File: src/rtl/cdc_pkg.sv
// cdc_pkg: shared FSM encoding and sizing constants for the 4-phase CDC receiver
package cdc_pkg;
  typedef enum logic [1:0] {
    IDLE  = 2'd0,
    VALID = 2'd1,
    ACK   = 2'd2
  } state_e;
  localparam int DEFAULT_SYNC_STAGES = 2;
  localparam int XFER_CNT_WIDTH = 16;
endpackage

File: src/rtl/cdc_handshake_rx_sync_bit.sv
// sync_bit: N-stage single-bit synchronizer, async active-high reset to 0
module sync_bit #(
  parameter int STAGES = 2
) (
  input  logic clk,
  input  logic rst,
  input  logic d,
  output logic q
);
  logic [STAGES-1:0] sync_q, sync_d;
  always_comb sync_d = {sync_q[STAGES-2:0], d};
  always_ff @(posedge clk or posedge rst)
    if (rst) sync_q <= '0;
    else sync_q <= sync_d;
  assign q = sync_q[STAGES-1];
endmodule

File: src/rtl/cdc_handshake_rx.sv
// cdc_handshake_rx: 4-phase req/ack CDC receiver with valid/ready output; CDC_RX_XFER_CNT_EN adds xfer_count
module cdc_handshake_rx
  import cdc_pkg::*;
#(
  parameter int DATA_WIDTH  = 32,
  parameter int SYNC_STAGES = DEFAULT_SYNC_STAGES
) (
  input  logic                  clk,
  input  logic                  rst,
  input  logic                  req_in,
  input  logic [DATA_WIDTH-1:0] data_in,
  output logic                  ack_out,
  output logic [DATA_WIDTH-1:0] data_out,
  output logic                  data_valid,
  input  logic                  out_ready
`ifdef CDC_RX_XFER_CNT_EN
  ,
  output logic [XFER_CNT_WIDTH-1:0] xfer_count
`endif
);
  state_e state_q, state_d;
  logic [DATA_WIDTH-1:0] data_q, data_d;
  logic valid_q, valid_d, ack_q, ack_d, req_s;
  sync_bit #(.STAGES(SYNC_STAGES)) u_req_sync (
    .clk(clk),
    .rst(rst),
    .d  (req_in),
    .q  (req_s)
  );
  // data_in is only sampled once req_s proves the source has held it stable
  always_comb begin
    state_d = state_q;
    data_d  = data_q;
    valid_d = valid_q;
    ack_d   = ack_q;
    case (state_q)
      IDLE: if (req_s) begin
        data_d  = data_in;
        valid_d = 1'b1;
        state_d = VALID;
      end
      VALID: if (out_ready) begin
        valid_d = 1'b0;
        ack_d   = 1'b1;
        state_d = ACK;
      end
      ACK: if (!req_s) begin
        ack_d   = 1'b0;
        state_d = IDLE;
      end
      default: begin
        valid_d = 1'b0;
        ack_d   = 1'b0;
        state_d = IDLE;
      end
    endcase
  end
  always_ff @(posedge clk or posedge rst)
    if (rst) begin
      state_q <= IDLE;
      data_q  <= '0;
      valid_q <= 1'b0;
      ack_q   <= 1'b0;
    end else begin
      state_q <= state_d;
      data_q  <= data_d;
      valid_q <= valid_d;
      ack_q   <= ack_d;
    end
  assign data_out   = data_q;
  assign data_valid = valid_q;
  assign ack_out    = ack_q;
`ifdef CDC_RX_XFER_CNT_EN
  logic [XFER_CNT_WIDTH-1:0] cnt_q, cnt_d;
  always_comb cnt_d = (valid_q && out_ready) ? cnt_q + 1'b1 : cnt_q;
  always_ff @(posedge clk or posedge rst)
    if (rst) cnt_q <= '0;
    else cnt_q <= cnt_d;
  assign xfer_count = cnt_q;
`endif
endmodule

File: config.mk
export PLATFORM = asap7
export DESIGN_NAME = cdc_handshake_rx
export DESIGN_NICKNAME = d
export VERILOG_FILES = /design/src/rtl/cdc_pkg.sv /design/src/rtl/cdc_handshake_rx_sync_bit.sv /design/src/rtl/cdc_handshake_rx.sv
export SDC_FILE = /design/constraint.sdc
export NUM_CORES = 1
export LEC_CHECK = 0
export BUFFER_PORTS_ARGS = -buffer_cell BUFx2_ASAP7_75t_R
export CAP_MARGIN = 5
export CORE_MARGIN = 2
export CORE_UTILIZATION = 56
export CORNER = BC
export DETAILED_ROUTE_END_ITERATION = 10
export PLACE_DENSITY_LB_ADDON = 0.05
export SETUP_SLACK_MARGIN = 30.0
export SYNTH_ARGS = -nofsm -noshare
export SYNTH_HDL_FRONTEND = slang
export SYNTH_SLANG_ARGS = --single-unit
export TNS_END_PERCENT = 30
File: constraint.sdc
# times in ps, capacitances in fF
create_clock -name clk -period 325 [get_ports clk]
set_input_delay 97.5 -clock clk [delete_from_list [all_inputs] [get_ports clk]]
set_output_delay 97.5 -clock clk [all_outputs]
set_load 2 [all_outputs]
==> impl_metrics.csv, run 1 <==
group,metric,value,unit
detailed_routing,dr.pass1.iters,2,
timing,finalCritPeriodShare,0.654,
grt,grt_overflow,0,
die,die-area,121,sq um
job,maxCapViolations,0,
layout,layout_common_cells,"BUFx2 (75), INVx1 (71), DFFASRHQNx1 (38), TIEHIx1 (38)",
grt,gr-usage-all-layers,0.0620,
place,place_congestion,0.530,
layout,synthToLayoutAreaGrowth,27.3,%
timing,fin_tns_setup,0,ps
worst_setup_path,required,228,ps
cts,post_cts.repair.setup_buffers,0,
cts,clock_latency,39,ps
logic_synthesis,ys_ff_latch,38,
timing,worst_slew_pin_slew,169,ps
logic_synthesis,synth_top_area_cell,"DFFASRHQNx1",
power,peakVddDrop,5760,uV
power,cellPowerDensity,24800,nW/um^2
cts,ctsRootBufferMaster,"BUFx2",
timing,setup_ws,113,ps
die,core_area,46.7,sq um
detailed_routing,drc,0,
layout,fin_cells,353,
grt,grt_pass1_wl,984,um
logic_synthesis,synthTopCellsByArea,"DFFASRHQNx1 (52%), AOI21x1 (14%), AND4x1 (12%)",
logic_synthesis,syn_area,27.5,sq um
place,pre_cts_ws,130,ps
worst_setup_path,worstSetupPathType,"flip-flop to output pin",
min_path,worstHoldStart,"u_req_sync.sync_q[0]",
timing,rsz0062_at_grt,"false",
worst_setup_path,critPathArrivalTime,115,ps
run_status,run_status,"completed",
timing,period_needed,212,ps
worst_setup_path,critPathCaptureType,"output pin",
worst_setup_path,startpoint_type,"flip-flop",
worst_setup_path,reg2reg_slack,125,ps
timing,slew_headroom,0.473,
place,hpwl,451,um
min_path,min-delay-path-class,"flip-flop to flip-flop",
cts,cts_sinks,38,
cts,cts.path.max_buffers,2,
timing,fmax,4.71,GHz
layout,drive_gt1_frac,0.274,
place,portBuffers,69,
place,placed_area,34.1,sq um
layout,fin_area,34.9,sq um
detailed_routing,vias_per_cell,5.73,
layout,fin_nets,338,
cts,cts-buffers-inserted,5,
worst_setup_path,critPathMaxFanout,2,
worst_setup_path,startpoint,"data_out[20]",
detailed_routing,drt_iter0_drc,42,
die,ios,70,
timing,finalSetupViolations,0,
detailed_routing,post_drt_wl_per_cell,1.69,um
power,power_leakage,15.2,nW
logic_synthesis,avgSynthCellArea,0.137,sq um
die,initial_utilization,0.588,
logic_synthesis,synth.distinct_cells,15,
logic_synthesis,ys_seq_area_frac,0.525,
layout,layout.core_utilization,0.749,
timing,finalHoldViolCount,0,
detailed_routing,postRouteAntennaNets,0,
layout,layout_commonest_cell,"BUFx2",
cts,cts_hold_buf,0,
logic_synthesis,synth_cells,200,
cts,path_clk_slew,26,ps
worst_setup_path,regToRegStartpoint,"u_req_sync.sync_q[1]",
die,die_width,11.0,um
place,dp.cells,345,
die,die_y,11.0,um
die,rows,25,
cts,cts_resized,0,
grt,grt_max_degree,39,
logic_synthesis,synth_warnings,1,
detailed_routing,via_count,2023,
detailed_routing,drt-total-wl,597,um
cts,cts_tree,"done",
logic_synthesis,yosysTopAreaCellShare,0.525,
grt,grt_pass1_vias,2018,
timing,skew,3.81,ps
timing,finalMaxSlewViolations,0,
cts,htreeDepth,2,
layout,antenna_cells,0,
==> path summary, 6_finish.rpt <==
| path | end | depth (start not counted) |
|---|---|---|
| worst min register to register | u_req_sync.sync_q[1] | 1 |
| max in group asynchronous | data_out[24] | 3 |
| min in group asynchronous | data_out[6] | 2 |
| worst max register to register | data_out[27] | 3 |
| worst max-delay path | data_out[20] | 2 |
| worst min-delay path | u_req_sync.sync_q[1] | 1 |
==> worst max-delay path, stage by stage, from the launching register on <==
cell and delay (ps):
DFFASRHQNx1 49, INVx1 10, BUFx2 16
==> per-stage QoR <==
step / total power (W) / hold WS, ps
final: 0.000867 / 28.2
after global routing: 0.000904 / 30.5
after floorplan: 0.000673 / 30.8
after CTS: 0.000875 / 29.6
after detailed placement: 0.000764 / 32.1
after global placement: 0.000759 / 31.0
==> routing by layer <==
metal | global-route usage | up-vias | wire [um]
M7 | 0 | - | 0
M6 | 0 | 0 | 0
M5 | 0.0280 | 0 | 40
M4 | 0.0295 | 48 | 54
M3 | 0.123 | 151 | 296
M2 | 0.123 | 1038 | 205
M1 | - | 786 | -
==> Yosys cell counts <==
master        n
INVx3         1
AO21x1        1
TIEHIx1       1
OR3x1         3
INVx1        71
OA211x2       1
AO32x1        1
BUFx6f        2
AND4x1       32
BUFx12f       3
NAND2x1       2
BUFx2        10
DFFASRHQNx1  38
AOI21x1      32
AO22x1        2
==> state kept, by name, indices dropped and copies added, names as in the netlist <==
signal and cells:
data_out 32, state_q 2, u_req_sync.sync_q 2, ack_out 1
data_valid 1
==> power by group <==
part	switching [W]	internal, W
logic	0.000220	0.000163
clock network	0.0000562	0.0000591
registers	0.0000653	0.000303
==> layout make-up <==
type / count / area (sq um)
sequential: 38 / 14.4
tap: 50 / 1.46
inverter: 72 / 3.18
timing repair buffer: 73 / 5.38
tie: 38 / 1.66
fill: 287 / 11.7
multi-input combinational: 74 / 8.02
clock buffer: 8 / 0.846
==> cell families after synthesis <==
logic type             synth area share
other                           0.00159
DFF                               0.525
buffers and inverters             0.182
AOI/OAI and AO/OA                 0.157
and+or+nand+nor                   0.135
(Power assumes the default switching activity.)
==> inputs of run 2 (changes only) <==
Settings changed: CORE_UTILIZATION 56 to 52.
Clock period 325 ps to 220 ps, I/O delays scaled along.
==> impl_metrics.csv, run 2 (synthesis results as in run 1) <==
group,metric,value,unit
worst_setup_path,rr_worst_depth,4,
cts,path_clk_slew,24,ps
grt,grt_max_degree,39,
die,die_width,11.3,um
die,die_y,11.3,um
timing,rsz0062_at_grt,"false",
detailed_routing,postRouteAntennaNets,0,
power,cellPowerDensity,35300,nW/um^2
cts,cts_tree,"done",
die,core_area,50.4,sq um
layout,fin_area,34.9,sq um
layout,antenna_cells,0,
cts,cts-buffers-inserted,5,
detailed_routing,wl_m2,206,um
detailed_routing,drc,0,
worst_setup_path,r2r-end,"data_out[12]",
cts,cts_sinks,38,
die,rows,26,
grt,grt_pass1_wl,914,um
min_path,min-delay-path-class,"input pin to flip-flop",
worst_setup_path,required,154,ps
grt,grt_pass1_vias,1890,
detailed_routing,via_count,2007,
grt,gr-usage-all-layers,0.0561,
worst_setup_path,crit_buf_inv,2,
detailed_routing,wl_m3,254,um
layout,ff_latch_area,14.4,sq um
worst_setup_path,worstSetupPathType,"flip-flop to output pin",
layout,fin_nets,340,
worst_setup_path,critPathCaptureType,"output pin",
worst_setup_path,critPathMaxFanout,2,
min_path,min_path_cells,1,
cts,post_cts.repair.setup_buffers,0,
place,hpwl,442,um
cts,cts_hold_buf,0,
cts,ctsRootBufferMaster,"BUFx2",
power,power_leakage,15.1,nW
place,portBuffers,69,
place,placed_area,34.4,sq um
cts,htreeDepth,2,
cts,cts_resized,0,
grt,grt_overflow,0,
detailed_routing,post_drt_wl_per_cell,1.60,um
layout,drive_gt1_frac,0.276,
die,initial_utilization,0.545,
job,maxCapViolations,0,
cts,cts.path.max_buffers,2,
worst_setup_path,path_cells,"INVx1 > BUFx2",
worst_setup_path,crit_slowest_cell,"DFFASRHQNx1",
timing,fin_tns_setup,0,ps
run_status,run_status,"completed",
timing,finalCritPeriodShare,0.815,
cts,clock_latency,38,ps
layout,multi_input_area,8.02,sq um
worst_setup_path,critPathArrivalTime,113,ps
layout,layout.core_utilization,0.692,
timing,slew_headroom,0.681,
timing,worst_slew_pin_slew,102,ps
place,place_congestion,0.555,
layout,layout_commonest_cell,"BUFx2",
worst_setup_path,worst_path_largest_cell_delay,50,ps
timing,finalHoldViolCount,0,
power,finalPower,0.00123,W
timing,fmax,5.58,GHz
layout,layout_common_cells,"BUFx2 (76), INVx1 (71), DFFASRHQNx1 (38), TIEHIx1 (38)",
timing,finalMaxSlewViolations,0,
worst_setup_path,path_delay_family,"flip-flops",
detailed_routing,dr.pass1.iters,4,
min_path,min_to,"u_req_sync.sync_q[0]",
layout,n_fill_cell,314,
power,peakVddDrop,7770,uV
layout,synthToLayoutAreaGrowth,27.1,%
die,die-area,127,sq um
layout,largest_reg_flops,32,
worst_setup_path,reg2reg_slack,54,ps
die,ios,70,
timing,finalSetupViolations,0,
worst_setup_path,regToRegStartpoint,"u_req_sync.sync_q[1]",
detailed_routing,wl_m4,66,um
timing,skew,3.29,ps
min_path,worstHoldStart,"req_in",
detailed_routing,vias_per_cell,5.64,
detailed_routing,drt-total-wl,570,um
detailed_routing,drt_iter0_drc,57,
worst_setup_path,startpoint_type,"flip-flop",
timing,period_needed,179,ps
-- run 2: cell count changes in the layout (fill, tap and decap cells not counted) --
cell	previous run	this run
BUFx6f	0	1
BUFx12	1	0
BUFx2	75	76
BUFx3	4	5
BUFx8	1	0
-- run 2: metal layers --
layer,GRT usage,up-vias,share of wire
M7,0,-,0
M4,0.0327,44,0.12
M2,0.112,1044,0.36
M3,0.107,130,0.45
M6,0,0,0
M1,-,789,-
M5,0.0241,0,0.074
-- run 2: worst register-to-register path: cells and delay by family (launching register included) --
family | cells | stage delay, ps
DFF | 1 | 53
buffers and inverters | 2 | 68
and+or+nand+nor | 1 | 34
AOI/OAI and AO/OA | 1 | 7
-- run 2: through the flow --
step / hold slack, ps / worst slack [ps] / std cells
global placement: 31.3 / 63.2 / 349
global route: 22.3 / 35.5 / 356
floorplan: 30.8 / 82.3 / 237
finish: 24.3 / 40.8 / 356
detailed placement: 31.4 / 60.5 / 349
CTS: 24.0 / 40.4 / 356
-- run 2: power breakdown --
group / switching [W] / internal, W
clock: 0.0000806 / 0.0000423
combinational: 0.000325 / 0.000243
sequential: 0.0000950 / 0.000448
total: 0.000500 / 0.000733
-- run 2: worst max path at each step --
| stage | startpoint | to | slack (ps) | cells after the start |
|---|---|---|---|---|
| finish | data_out[24] | data_out[24] | 41 | 2 |
| global route | data_out[28] | data_out[28] | 35 | 2 |
| CTS | data_out[24] | data_out[24] | 40 | 2 |
| detailed placement | u_req_sync.sync_q[1] | data_out[12] | 60 | 4 |
| global placement | u_req_sync.sync_q[1] | data_out[10] | 63 | 4 |
| floorplan | state_q[1] | data_out[0] | 82 | 6 |
-- run 2: cell type report --
class | count | area share
clock buffers | 7 | 0.0146
inverters | 72 | 0.0911
multi-input cells | 74 | 0.230
flip-flops and latches | 38 | 0.413
well taps | 52 | 0.0434
tie cells | 38 | 0.0476
repair buffers | 75 | 0.161
==> inputs of run 3 (changes only) <==
Clock period 220 ps to 180 ps, I/O delays scaled along.
==> impl_metrics.csv, run 3 (synthesis results as in run 1) <==
group,metric,value,unit
timing,setup_ws,14.9,ps
layout,layout_common_cells,"INVx1 (71), BUFx3 (61), BUFx2 (51)",
worst_setup_path,required,126,ps
detailed_routing,drt-total-wl,613,um
cts,cts_sinks,38,
detailed_routing,wl_m2,203,um
die,die-area,127,sq um
worst_setup_path,worstSetupPathType,"flip-flop to output pin",
worst_setup_path,critPathMaxFanout,2,
detailed_routing,via_count,2178,
die,ios,70,
grt,grt_max_degree,39,
timing,finalHoldViolCount,0,
timing,worst_slew_pin_slew,87.5,ps
cts,cts.path.max_buffers,2,
timing,period_needed,165,ps
layout,synthToLayoutAreaGrowth,39.7,%
timing,finalMaxSlewViolations,0,
cts,cts_hold_buf,0,
die,initial_utilization,0.545,
layout,antenna_cells,0,
place,portBuffers,69,
detailed_routing,dr.pass1.iters,2,
die,rows,26,
worst_setup_path,critPathCaptureType,"output pin",
layout,largest_reg_flops,32,
die,core_area,50.4,sq um
grt,gr-usage-all-layers,0.0586,
timing,finalCritPeriodShare,0.917,
cts,ctsRootBufferMaster,"BUFx2",
timing,slew_headroom,0.726,
timing,fmax,6.06,GHz
timing,fin_tns_setup,0,ps
cts,path_clk_slew,25,ps
power,power_leakage,18.0,nW
run_status,run_status,"completed",
detailed_routing,post_drt_wl_per_cell,1.58,um
job,maxCapViolations,0,
cts,cts-buffers-inserted,5,
timing,finalSetupViolations,0,
detailed_routing,wl_m3,296,um
power,cellPowerDensity,46900,nW/um^2
cts,htreeDepth,2,
place,hpwl,450,um
layout,n_fill_cell,277,
worst_setup_path,critPathArrivalTime,111,ps
power,peakVddDrop,9780,uV
die,die_width,11.3,um
detailed_routing,drc,0,
layout,layout.core_utilization,0.761,
grt,grt_pass1_vias,1969,
power,finalPower,0.00180,W
detailed_routing,wl_m4,75,um
layout,fin_nets,372,
layout,layout_commonest_cell,"INVx1",
detailed_routing,vias_per_cell,5.60,
place,place_congestion,0.552,
die,die_y,11.3,um
layout,drive_gt1_frac,0.347,
min_path,min-delay-path-class,"input pin to flip-flop",
worst_setup_path,startpoint_type,"flip-flop",
place,pre_cts_ws,37.9,ps
cts,cts_tree,"done",
timing,hold_slack,11.6,ps
grt,grt_pass1_wl,962,um
detailed_routing,drt_iter0_drc,23,
detailed_routing,postRouteAntennaNets,0,
grt,grt_overflow,0,
cts,clock_latency,38,ps
timing,skew,3.03,ps
timing,rsz0062_at_grt,"true",
-- run 3: routing by layer --
metal / vias up / track usage / part of all wire
M1: 854 / - / -
M2: 1130 / 0.119 / 0.33
M3: 151 / 0.115 / 0.48
M4: 43 / 0.0314 / 0.12
M5: 0 / 0.0224 / 0.060
M6: 0 / 0 / 0
M7: - / 0 / 0
-- run 3: path summary, 6_finish.rpt --
path	startpoint	to	slack [ps]	cells after the start
max in group asynchronous	rst	data_out[29]	119	3
worst min-delay path	req_in	u_req_sync.sync_q[0]	12	1
worst max-delay path	data_out[28]	data_out[28]	15	2
worst max register to register	state_q[0]	data_out[7]	34	4
worst min register to register	u_req_sync.sync_q[0]	u_req_sync.sync_q[1]	31	1
min in group asynchronous	rst	data_out[4]	37	3
-- run 3: per-stage QoR --
stage,instance area [sq um],cells
floorplan,29.1,237
global placement,34.6,352
detailed placement,34.6,352
CTS,37.4,380
global route,38.4,389
finish,38.4,389
-- run 3: final cells by class --
cell class	count	area (sq um)	share of cell area
repair buffers	107	8.69	0.227
clock buffers	8	0.889	0.0232
flip-flops and latches	38	14.4	0.376
inverters	72	3.18	0.0829
well taps	52	1.52	0.0395
multi-input cells	74	8.02	0.209
tie cells	38	1.66	0.0433
-- run 3: critical path, cell delays in order (launching register included) --
cell         delay [ps]
DFFASRHQNx1          49
INVx1                10
BUFx3                14
-- run 3: where the power goes --
group	switching, W	internal (W)	total, W	leakage, nW
sequential	0.0000898	0.000547	0.000637	4.65
combinational	0.000470	0.000477	0.000947	12.7
clock	0.000103	0.000112	0.000216	0.674
total	0.000663	0.00114	0.00180	18.0
-- run 3: timing repair --
action	in CTS	in global routing
setup buffers	20	9
endpoints found under the setup margin	34	48
gates resized for setup	11	12
